[config.mk]
export PLATFORM = asap7
export DESIGN_NAME = valid_ready_round_robin_arbiter_flat
export DESIGN_NICKNAME = d
export VERILOG_FILES = /design/src/rtl/valid_ready_round_robin_arbiter_if.sv /design/src/rtl/valid_ready_round_robin_arbiter.sv /design/src/flat_wrapper.sv
export SDC_FILE = /design/constraint.sdc
export NUM_CORES = 1
export LEC_CHECK = 0
export BUFFER_PORTS_ARGS = -buffer_cell BUFx4_ASAP7_75t_R
export CORE_MARGIN = 1.2
export CORE_UTILIZATION = 30
export CORNER = BC
export CTS_CLUSTER_DIAMETER = 40
export DETAILED_ROUTE_END_ITERATION = 10
export HOLD_SLACK_MARGIN = 2.0
export PLACE_DENSITY = 0.57
export SLEW_MARGIN = 5
export SYNTH_ARGS = -nofsm -noshare
export SYNTH_HDL_FRONTEND = slang
export SYNTH_SLANG_ARGS = --single-unit
[constraint.sdc]
# times in ps, capacitances in fF
create_clock -name clock -period 289 [get_ports clock]
set_clock_uncertainty 10 [all_clocks]
set_input_delay 28.9 -clock clock [delete_from_list [all_inputs] [get_ports clock]]
set_output_delay 28.9 -clock clock [all_outputs]
set_load 1 [all_outputs]
[src/rtl/valid_ready_round_robin_arbiter_if.sv]
`default_nettype none
// ============================================================================
// Module      : valid_ready_round_robin_arbiter_if
// Description : Handshake bundle for the round-robin arbiter. It carries the
//               per-channel write side and the single registered read side.
// Revision    : 1.0 - initial release
// ============================================================================
interface valid_ready_round_robin_arbiter_if #(
  parameter int WIDTH    = 8,
  parameter int CHANNELS = 4
);
  localparam int CHANNEL_WIDTH = (CHANNELS > 1) ? $clog2(CHANNELS) : 1;

  logic [CHANNELS*WIDTH-1:0] write_data;
  logic [CHANNELS-1:0]       write_valid;
  logic [CHANNELS-1:0]       write_last;
  logic [CHANNELS-1:0]       write_ready;
  logic [WIDTH-1:0]          read_data;
  logic [CHANNEL_WIDTH-1:0]  read_channel;
  logic                      read_last;
  logic                      read_valid;
  logic                      read_ready;

  // Requester/consumer side: drives the write bundle and the downstream ready
  modport master (
    output write_data, write_valid, write_last, read_ready,
    input  write_ready, read_data, read_channel, read_last, read_valid
  );

  // Arbiter side
  modport slave (
    input  write_data, write_valid, write_last, read_ready,
    output write_ready, read_data, read_channel, read_last, read_valid
  );
endinterface
`default_nettype wire

[src/rtl/valid_ready_round_robin_arbiter.sv]
`default_nettype none
// ============================================================================
// Module      : valid_ready_round_robin_arbiter
// Description : Round-robin arbiter sharing one valid-ready sink between
//               CHANNELS requesters. Multi-beat packets lock the grant until
//               their last beat. Output is a one-entry registered stage.
// Revision    : 1.0 - initial release
// ============================================================================
module valid_ready_round_robin_arbiter #(
  parameter int WIDTH    = 8,
  parameter int CHANNELS = 4
) (
  input  logic clock,
  input  logic reset,
  valid_ready_round_robin_arbiter_if.slave bus
);
  localparam int CHANNEL_WIDTH = (CHANNELS > 1) ? $clog2(CHANNELS) : 1;
  localparam logic [CHANNEL_WIDTH-1:0] LAST_CHANNEL = CHANNEL_WIDTH'(CHANNELS - 1);
  localparam logic [CHANNEL_WIDTH-1:0] ONE_CHANNEL  = CHANNEL_WIDTH'(1);

  typedef enum logic [0:0] {
    IDLE   = 1'b0,
    LOCKED = 1'b1
  } state_t;

  state_t                   state_q, state_d;
  logic [CHANNEL_WIDTH-1:0] pointer_q, pointer_d;
  logic [CHANNEL_WIDTH-1:0] locked_q, locked_d;
  logic [WIDTH-1:0]         read_data_q, read_data_d;
  logic [CHANNEL_WIDTH-1:0] read_channel_q, read_channel_d;
  logic                     read_last_q, read_last_d;
  logic                     read_valid_q, read_valid_d;

  logic                     accept;
  logic [CHANNEL_WIDTH-1:0] rr_grant;
  logic                     rr_found;
  logic [CHANNEL_WIDTH-1:0] rr_idx;
  logic [CHANNEL_WIDTH-1:0] grant;
  logic                     grant_valid;
  logic [CHANNEL_WIDTH-1:0] grant_next;
  logic                     beat;
  logic [WIDTH-1:0]         beat_data;
  logic                     beat_last;
  logic [CHANNELS-1:0]      ready_vec;

  // Round-robin search: first valid channel starting at the pointer, wrapping at CHANNELS-1
  always_comb begin
    rr_grant = pointer_q;
    rr_found = 1'b0;
    rr_idx   = pointer_q;
    for (int off = 0; off < CHANNELS; off++) begin
      if (!rr_found && bus.write_valid[rr_idx]) begin
        rr_found = 1'b1;
        rr_grant = rr_idx;
      end
      rr_idx = (rr_idx == LAST_CHANNEL) ? '0 : rr_idx + ONE_CHANNEL;
    end
  end

  // Grant selection, beat mux and per-channel ready; reset suppresses any transfer
  always_comb begin
    accept = ~read_valid_q | bus.read_ready;
    if (state_q == LOCKED) begin
      grant       = locked_q;
      grant_valid = bus.write_valid[locked_q];
    end else begin
      grant       = rr_grant;
      grant_valid = rr_found;
    end
    beat       = accept & grant_valid & ~reset;
    grant_next = (grant == LAST_CHANNEL) ? '0 : grant + ONE_CHANNEL;
    beat_data  = '0;
    beat_last  = 1'b0;
    ready_vec  = '0;
    for (int i = 0; i < CHANNELS; i++) begin
      if (grant == CHANNEL_WIDTH'(i)) begin
        beat_data    = bus.write_data[i*WIDTH +: WIDTH];
        beat_last    = bus.write_last[i];
        ready_vec[i] = beat;
      end
    end
  end

  // Next state: load the output stage on a beat, drain it otherwise; pointer moves only on packet end
  always_comb begin
    state_d        = state_q;
    pointer_d      = pointer_q;
    locked_d       = locked_q;
    read_data_d    = read_data_q;
    read_channel_d = read_channel_q;
    read_last_d    = read_last_q;
    read_valid_d   = read_valid_q;
    if (beat) begin
      read_data_d    = beat_data;
      read_channel_d = grant;
      read_last_d    = beat_last;
      read_valid_d   = 1'b1;
      if (beat_last) begin
        state_d   = IDLE;
        pointer_d = grant_next;
      end else begin
        state_d  = LOCKED;
        locked_d = grant;
      end
    end else if (bus.read_ready) begin
      read_valid_d = 1'b0;
    end
  end

  // State and output registers; reset drops any lock and buffered beat
  always_ff @(posedge clock) begin
    if (reset) begin
      state_q        <= IDLE;
      pointer_q      <= '0;
      locked_q       <= '0;
      read_data_q    <= '0;
      read_channel_q <= '0;
      read_last_q    <= 1'b0;
      read_valid_q   <= 1'b0;
    end else begin
      state_q        <= state_d;
      pointer_q      <= pointer_d;
      locked_q       <= locked_d;
      read_data_q    <= read_data_d;
      read_channel_q <= read_channel_d;
      read_last_q    <= read_last_d;
      read_valid_q   <= read_valid_d;
    end
  end

  assign bus.write_ready  = ready_vec;
  assign bus.read_data    = read_data_q;
  assign bus.read_channel = read_channel_q;
  assign bus.read_last    = read_last_q;
  assign bus.read_valid   = read_valid_q;

endmodule
`default_nettype wire

[src/flat_wrapper.sv]
// flat-port wrapper written by rule: the top's interface ports become plain ports
module valid_ready_round_robin_arbiter_flat 
#(
  parameter int WIDTH    = 8,
  parameter int CHANNELS = 4
)
  (clock, reset, bus_write_data, bus_write_valid, bus_write_last, bus_read_ready, bus_write_ready, bus_read_data, bus_read_channel, bus_read_last, bus_read_valid);
  valid_ready_round_robin_arbiter_if #(.WIDTH(WIDTH), .CHANNELS(CHANNELS)) bus_i ();
  input  logic clock;
  input  logic reset;
  input wire logic [$bits(bus_i.write_data)-1:0] bus_write_data;
  input wire logic [$bits(bus_i.write_valid)-1:0] bus_write_valid;
  input wire logic [$bits(bus_i.write_last)-1:0] bus_write_last;
  input wire logic [$bits(bus_i.read_ready)-1:0] bus_read_ready;
  output wire logic [$bits(bus_i.write_ready)-1:0] bus_write_ready;
  output wire logic [$bits(bus_i.read_data)-1:0] bus_read_data;
  output wire logic [$bits(bus_i.read_channel)-1:0] bus_read_channel;
  output wire logic [$bits(bus_i.read_last)-1:0] bus_read_last;
  output wire logic [$bits(bus_i.read_valid)-1:0] bus_read_valid;
  assign bus_i.write_data = bus_write_data;
  assign bus_i.write_valid = bus_write_valid;
  assign bus_i.write_last = bus_write_last;
  assign bus_i.read_ready = bus_read_ready;
  assign bus_write_ready = bus_i.write_ready;
  assign bus_read_data = bus_i.read_data;
  assign bus_read_channel = bus_i.read_channel;
  assign bus_read_last = bus_i.read_last;
  assign bus_read_valid = bus_i.read_valid;
  valid_ready_round_robin_arbiter #(.WIDTH(WIDTH), .CHANNELS(CHANNELS)) u_core (.clock(clock), .reset(reset), .bus(bus_i));
endmodule
==> results of run 1 <==
-- metal layers --
layer	GRT usage [%]	vias up	share of wire, %
M2	11.96	957	38
M4	2.126	43	8.0
M5	1.727	0	6.0
M6	0	0	0
M3	11.03	104	47
M1	-	789	-
M7	0	-	0
-- report_power, final --
group | switching, mW | internal (mW)
logic | 0.203 | 0.243
clock network | 0.0293 | 0.0185
registers | 0.0194 | 0.150
total | 0.252 | 0.412
-- cell type report --
type	instances	area, sq um	area share [%]
inverters	23	1.050	3.607
multi-input cells	133	13.75	47.24
flip-flops and latches	17	5.001	17.18
repair buffers	72	7.261	24.95
clock buffers	4	0.2916	1.002
well taps	60	1.750	6.012
-- cell usage in the layout, fill, tap and decap left out --
cell / synthesis / routed
AOI211x1: 2 / 2
XNOR2x2: 1 / 1
BUFx6f: 3 / 2
AND3x1: 22 / 22
OR4x1: 4 / 4
AND2x2: 20 / 20
AO33x2: 1 / 1
AO21x1: 11 / 11
OR5x1: 2 / 2
AO31x2: 1 / 1
OA211x2: 6 / 6
OR3x1: 16 / 16
AO211x2: 1 / 1
NOR2x1: 8 / 8
OAI22x1: 1 / 1
OR2x2: 5 / 5
AO32x1: 8 / 8
NAND3x1: 1 / 1
NAND2x1: 4 / 3
INVx3: 1 / 1
OA22x2: 1 / 1
DFFHQNx2: 0 / 3
BUFx4f: 0 / 1
NOR3x1: 2 / 2
NAND2x2: 0 / 1
OA21x2: 5 / 5
INVx1: 21 / 21
OAI21x1: 4 / 4
OA221x2: 1 / 1
INVx2: 1 / 1
AOI21x1: 3 / 3
DFFHQNx1: 17 / 14
AO221x1: 3 / 3
BUFx2: 10 / 6
BUFx3: 4 / 9
BUFx4: 0 / 58
-- worst reg2reg max path, stage by stage (launching register included) --
cell and delay [ps]:
DFFHQNx2 52, BUFx3 21, OR5x1 25, OA211x2 28
OA221x2 27, BUFx3 18, OA211x2 32, OR4x1 30
OAI21x1 7
-- how the worst max path moves through the flow --
stage	cells past startpoint	start	end	slack (ps)
after global routing	8	u_core.pointer_q[0]	bus_write_ready[2]	0.1
after global placement	7	u_core.pointer_q[0]	u_core.pointer_q[0]	27
after detailed placement	7	u_core.pointer_q[0]	u_core.pointer_q[0]	24
after floorplan	8	u_core.pointer_q[0]	u_core.pointer_q[0]	49
final	8	u_core.pointer_q[0]	bus_write_ready[2]	9
after CTS	7	u_core.pointer_q[0]	bus_write_ready[2]	3
-- cell families after synthesis --
| group | count (synthesis) | synth area share, % |
|---|---|---|
| AND/OR/NAND/NOR | 84 | 36.22 |
| AO/OA/AOI/OAI | 48 | 27.56 |
| buffers and inverters | 40 | 12.10 |
| flip-flops | 17 | 23.37 |
| XOR/XNOR | 1 | 0.7560 |
-- timing repair --
item | in CTS | in global routing
cloned | 0 | 0
hold endpoints to repair | 3 | 0
resized for setup | 3 | 2
hold buffers | 1 | 0
pin swaps | 0 | 1
setup buffers | 2 | 4
setup endpoints to repair | 4 | 2
-- flip-flops by register name, indices dropped and copies added (netlist names) --
name and flops:
u_core.bus.read_last 1, u_core.bus.read_data 8, u_core.bus.read_channel 2, u_core.state_q 1
u_core.bus.read_valid 1, u_core.pointer_q 2, u_core.locked_q 2
-- through the flow --
step	instances	hold slack [ps]	setup WS (ps)	utilization [%]
2_1_floorplan	190	31.23	49.40	-
3_3_place_gp	298	33.16	26.51	41.62
3_5_place_dp	298	33.33	23.86	41.62
4_1_cts	305	10.43	3.412	42.62
5_1_grt	309	10.73	0.1039	43.20
6_report	309	10.92	8.542	43.20
==> out/metrics.cfg, run 1 <==
[min_path]
whs_endpoint=u_core.bus.read_valid
hp-class=in2reg
hold_path_depth=3
hp-start=bus_read_ready

[route]
vias=1893
drc=0
finalWirelength_um=536
m4_wirelength_um=43
m3_length_um=254
wl_m2_um=205
vias_per_cell=6.126
wire_per_inst_um=1.735
drtIter0Drc=53
ant_nets=0
first_pass_iters=4

[setup_path]
critical_path_arrival_ps=242
path_delay_family=compound AO/OA/AOI/OAI gates
r2r_setup_slack_ps=33
cp-end-kind=output pin
crit_fanout=11
required_ps=250
slowest_stage=DFFHQNx2
cp.buffers_inverters=3
path_cells=BUFx2, AO21x1, OR2x2, AO221x1, OA22x2, BUFx3, AND3x1, BUFx4
worst_setup_path_start_kind=flop
slowest_delay_ps=46
worst-r2r-cell-count=8
r2r-end=u_core.pointer_q[0]
r2r-start=u_core.pointer_q[1]
critical_path_class=reg2out

[sta]
fin_crit_sh_pct=97.04
worst_pin_slew_ps=51.15
setup_viol=0
finalHoldViolCount=0
slew_headroom_pct=84.01
fin_crit_ps=280.5
rsz0062_at_grt=false
fin_tns_setup_ps=0
drv_slew=0
fmax_ghz=3.566

[run]
cap_viol_max_count=0

[cells_and_area]
synthToLayoutAreaGrowth_pct=37.18
fin_area_sq_um=29.10
drive_gt1_share_pct=49.80
fill_cells=375
antennaDiodeCount=0
nets=293

[die]
core-area_sq_um=67.36
ios=59
rows=30
initial_core_util_pct=31.49
die_w_um=10.81
dieArea_sq_um=116.8
die_h_um=10.81

[clock_tree]
clock-sinks=17
cts_tree=built
clock-root-buffer=BUFx2
clk_pin_slew_ps=23
htreeDepth=1
cts_buffers=3
clock_path_buffers=2
insertion_delay_ps=33

[power_and_ir_drop]
power-per-cell-area_nw_per_um2=22790
peakVddDrop_mv=3.985
leakage_nw=19.14
power_mw=0.6634

[yosys]
ys.flop_type=DFFHQNx1
synth_fp_nets=233
synth.distinct_cells=32
ys_seq_area_share_pct=23.37
syn_inst=190
yosys_warnings=1
syn_area_per_cell_sq_um=0.1117
mappedNetlistArea_sq_um=21.21
synthTopCellsByArea=DFFHQNx1 (23%), AND3x1 (9.1%), AND2x2 (8.2%)
yosys.area.top_type=DFFHQNx1
synth_top_area_share_pct=23.37
async_flop_share_pct=0
synth_common_cells=AND3x1 (22), INVx1 (21), AND2x2 (20)
ys_ff_latch=17
yosysMostFrequentCell=AND3x1

[grt]
grt_pass1_vias=1797
grt_max_degree=20
grt_overflow=0
grtUsageTotal_pct=5.537
grt_pass1_wl_um=828

[place]
placed_area_sq_um=28.04
port_buffers=58
gp_congestion=0.5236
hpwl_um=425.8

[outcome]
status=finished, final reports clean

No activity file was read; power rests on OpenSTA's default activity.
==> run 2, diff against run 1 <==
PLACE_DENSITY = 0.59   (was 0.57)
TNS_END_PERCENT = 5   (was not set)
==> run 2 against run 1 <==
  * Global-route usage down 0.074 points
  * Via count up 0.32%
  * Critical path depth unchanged
  * Combinational power about the same
  * Critical path type unchanged
  * Critical endpoint is now bus_write_ready[1]
==> out/metrics.cfg, run 2 (same netlist as run 1, synthesis figures left out) <==
[die]
rows=30
ios=59
die_w_um=10.81
die_h_um=10.81
dieArea_sq_um=116.8
initial_core_util_pct=31.49
core-area_sq_um=67.36

[cells_and_area]
antennaDiodeCount=0
multi_input_area_sq_um=13.69
layout_commonest_cell=BUFx4
fin_area_sq_um=29.03
final_util_pct=43.10
fill_cells=383
drive_gt1_share_pct=49.00
nets=293
mostFrequentLayoutCells=BUFx4 (58), AND3x1 (22), INVx1 (21)
synthToLayoutAreaGrowth_pct=36.84
final-seq-area_sq_um=4.986
largest_reg_flops=8

[route]
vias_per_cell=6.146
ant_nets=0
finalWirelength_um=516
drtIter0Drc=48
wire_per_inst_um=1.670
vias=1899
drc=0
first_pass_iters=4

[setup_path]
required_ps=250
crit_path_frequent_cell=BUFx3
worst_setup_path_start_kind=flop
slowest_stage=DFFHQNx2
critical_path_arrival_ps=240
path_cells=BUFx3, BUFx3, AO221x1, AO21x1, NAND2x1, BUFx4f, AND3x1, BUFx4
critical_path_class=reg2out
cp-startpoint=u_core.pointer_q[0]
r2r-start=u_core.pointer_q[0]
slowest_delay_ps=46
cp.buffers_inverters=4
path_delay_family=buffers and inverters
cp-end-kind=output pin
crit_fanout=19

[clock_tree]
clock_path_buffers=2
clk_pin_slew_ps=23
insertion_delay_ps=33
cts_buffers=3
cts_tree=built
htreeDepth=1
clock-root-buffer=BUFx2
clock-sinks=17

[sta]
slew_headroom_pct=82.77
fin_crit_sh_pct=96.59
worst_pin_slew_ps=55.13
fmax_ghz=3.582
rsz0062_at_grt=true
fin_crit_ps=279.2
finalHoldViolCount=0
drv_slew=0
setup_viol=0

[min_path]
hp-class=in2reg
hp-start=bus_read_ready

[grt]
grt_overflow=0
grt_max_degree=20
gr-usage-m4_pct=2.339
grt_util_m3_pct=10.26
m2_usage_pct=11.65
grtUsageTotal_pct=5.462
grt_pass1_vias=1854
grt_pass1_wl_um=816
gr-max-usage-layer=M2

[power_and_ir_drop]
leakage_nw=18.90
power-per-cell-area_nw_per_um2=22820
peakVddDrop_mv=4.612

[place]
port_buffers=58
hpwl_um=412.3
gp_congestion=0.5285
placed_area_sq_um=27.92

[outcome]
status=finished, final reports clean

[run]
cap_viol_max_count=0

==> run 2: where the power goes <==
part           internal [mW]  leakage [nW]  switching [mW]
logic                  0.245          15.9           0.200
clock network         0.0185         0.174          0.0288
registers              0.149          2.82          0.0208
==> run 2: through the flow <==
stage | hold WS, ps | power (mW) | TNS [ps] | setup slack, ps | std cells
after CTS | 10.91 | 0.6584 | 0 | 0.7055 | 305
final | 11.20 | 0.6624 | 0 | 9.848 | 309
after global routing | 9.950 | 0.6905 | -0.9353 | -0.9353 | 309
after floorplan | 31.23 | 0.5089 | 0 | 49.40 | 190
after global placement | 33.08 | 0.6034 | 0 | 28.14 | 296
after detailed placement | 33.31 | 0.6032 | 0 | 26.91 | 296
==> run 2: area by class of cell <==
cell class,instances,share of cell area (%)
inverters,23,3.616
well taps,60,6.027
multi-input cells,133,47.16
repair buffers,72,25.01
flip-flops and latches,17,17.18
clock buffers,4,1.005
==> run 2: worst reg2reg max path, delay by kind of cell (launching register included) <==
kind                   cells  stage delay, ps
AND/OR/NAND/NOR            2              46
buffers and inverters      2              38
flip-flops                 1              46
AO/OA/AOI/OAI              5             109
==> run 2: worst paths after layout <==
kind,endpoint,slack (ps),cells after the start
max,bus_write_ready[1],10,8
min,u_core.bus.read_valid,11,3
max reg2reg,u_core.pointer_q[1],34,9
min reg2reg,u_core.bus.read_data[4],34,2
==> run 2: timing repair <==
item / in CTS / in global routing
endpoints found under the setup margin: 4 / 4
setup buffers: 4 / 4
endpoints found under the hold margin: 3 / 0
pin swaps: 0 / 1
hold buffers: 1 / 0
gates resized for setup: 1 / 2
cloned: 0 / 0
==> run 2: routing by layer <==
| layer | part of all wire (%) | wire, um |
|---|---|---|
| M6 | 0 | 0 |
| M5 | 8.5 | 44 |
| M3 | 43 | 224 |
| M2 | 39 | 199 |
| M4 | 9.1 | 47 |
| M7 | 0 | 0 |
==> run 3, diff against run 2 <==
CORE_UTILIZATION = 44   (was 30)
PLACE_DENSITY = 0.78   (was 0.59)
clock period = 290 ps   (was 289 ps; I/O delays follow)
==> run 3 against run 2 <==
  * Via count grew 1.3%
  * Critical path depth shrank 1
  * Setup slack lost 3.8 ps
  * Cell area shrank 0.75%
  * Utilization grew 19 points
  * Sequential share of layout area grew 0.13 points
  * Critical path type unchanged
  * Highest routed layer unchanged
==> out/metrics.cfg, run 3 (same netlist as run 1, synthesis figures left out) <==
[grt]
grt_max_degree=20
grt_pass1_vias=1862
grtUsageTotal_pct=6.946
grt_overflow=0
grt_pass1_wl_um=801

[route]
vias_per_cell=6.475
wire_per_inst_um=1.633
first_pass_iters=3
drc=0
vias=1923
m4_wirelength_um=47
drtIter0Drc=68
m3_length_um=220
finalWirelength_um=485
wl_m2_um=169
ant_nets=0

[cells_and_area]
drive_gt1_share_pct=48.99
layout_commonest_cell=BUFx4
fin_cells=297
final_util_pct=62.24
nets=291
mostFrequentLayoutCells=BUFx4 (58), AND3x1 (22), INVx1 (21)
synthToLayoutAreaGrowth_pct=35.81
antennaDiodeCount=0
largest_reg_flops=8

[die]
dieArea_sq_um=87.29
core-area_sq_um=46.29
die_w_um=9.343
rows=25
die_h_um=9.343
initial_core_util_pct=45.83
ios=59

[power_and_ir_drop]
power-per-cell-area_nw_per_um2=23500
peakVddDrop_mv=4.603
leakage_nw=19.01

[setup_path]
r2r-start=u_core.pointer_q[0]
crit_fanout=11
r2r-end=u_core.pointer_q[1]
critical_path_class=reg2out
worst-r2r-cell-count=9
critical_path_arrival_ps=245
worst_setup_path_start_kind=flop
r2r_setup_slack_ps=34
endpoint=bus_write_ready[0]
required_ps=251
cp-startpoint=u_core.pointer_q[0]
cp-end-kind=output pin

[clock_tree]
clk_pin_slew_ps=24
clock-root-buffer=BUFx2
cts_buffers=3
cts_tree=built
clock_path_buffers=2
insertion_delay_ps=34
htreeDepth=1
clock-sinks=17

[sta]
fmax_ghz=3.522
finalHoldViolCount=0
fin_crit_sh_pct=97.90
drv_slew=0
fin_crit_ps=283.9
slew_headroom_pct=81.36
setup_viol=0
worst_pin_slew_ps=59.64

[place]
port_buffers=58
hpwl_um=388.8
gp_congestion=0.4943
dp_cells=286

[min_path]
hp-class=in2reg

[outcome]
status=finished, final reports clean

[run]
cap_viol_max_count=0

==> run 3: critical path, cell delays in order, from the launching register on <==
cell	delay (ps)
DFFHQNx2	46
BUFx2	21
OR5x1	29
OA211x2	28
OA221x2	32
BUFx6f	20
AND3x1	14
BUFx4	18
==> run 3: layout make-up <==
type	instances	area (sq um)
sequential	17	4.986
timing repair buffer	70	7.115
inverter	23	1.050
clock buffer	4	0.4520
fill	285	17.48
multi-input combinational	133	13.75
tap	50	1.458
==> run 3: what timing repair did <==
item	4_1_cts	5_1_grt
hold buffers	1	0
setup buffers	2	4
gates resized for setup	2	1
pin swaps	0	1
gates cloned	0	0
hold endpoints to repair	3	0
endpoints found under the setup margin	4	4
==> run 3: per-stage QoR <==
stage                     cell area (sq um)  setup slack, ps  hold WS [ps]  setup TNS [ps]  power (mW)
after global routing                  28.81          -0.5116         9.956         -0.7168      0.7037
after floorplan                       21.21            50.40         31.33               0      0.5072
final                                 28.81            6.078         10.58               0      0.6770
after detailed placement              27.63            28.39         33.40               0      0.5991
after global placement                27.63            30.10         33.10               0      0.5974
after CTS                             28.45            1.857         10.24               0      0.6713
==> run 3: layer usage <==
layer  vias up  track usage, %  part of all wire [%]
M4          39           2.517                   9.7
M1         785               -                     -
M3         125           12.98                    45
M5           0           4.367                   9.9
M6           0               0                     0
M7           -               0                     0
M2         974           14.20                    35
==> run 3: how the worst min path moves through the flow <==
stage                                        from  cells past startpoint                       to
final                              bus_read_ready                      3    u_core.bus.read_valid
after global routing               bus_read_ready                      3    u_core.bus.read_valid
after CTS                                   reset                      3           u_core.state_q
after detailed placement  u_core.bus.read_data[2]                      2  u_core.bus.read_data[2]
after global placement    u_core.bus.read_data[4]                      2  u_core.bus.read_data[4]
after floorplan                    bus_read_ready                      2    u_core.bus.read_valid
==> run 3: power by group <==
part / leakage, nW / total [mW] / switching (mW) / internal, mW
Combinational: 15.8 / 0.440 / 0.197 / 0.242
Clock: 0.359 / 0.0675 / 0.0302 / 0.0373
Sequential: 2.82 / 0.170 / 0.0209 / 0.149
Total: 19.0 / 0.677 / 0.249 / 0.428
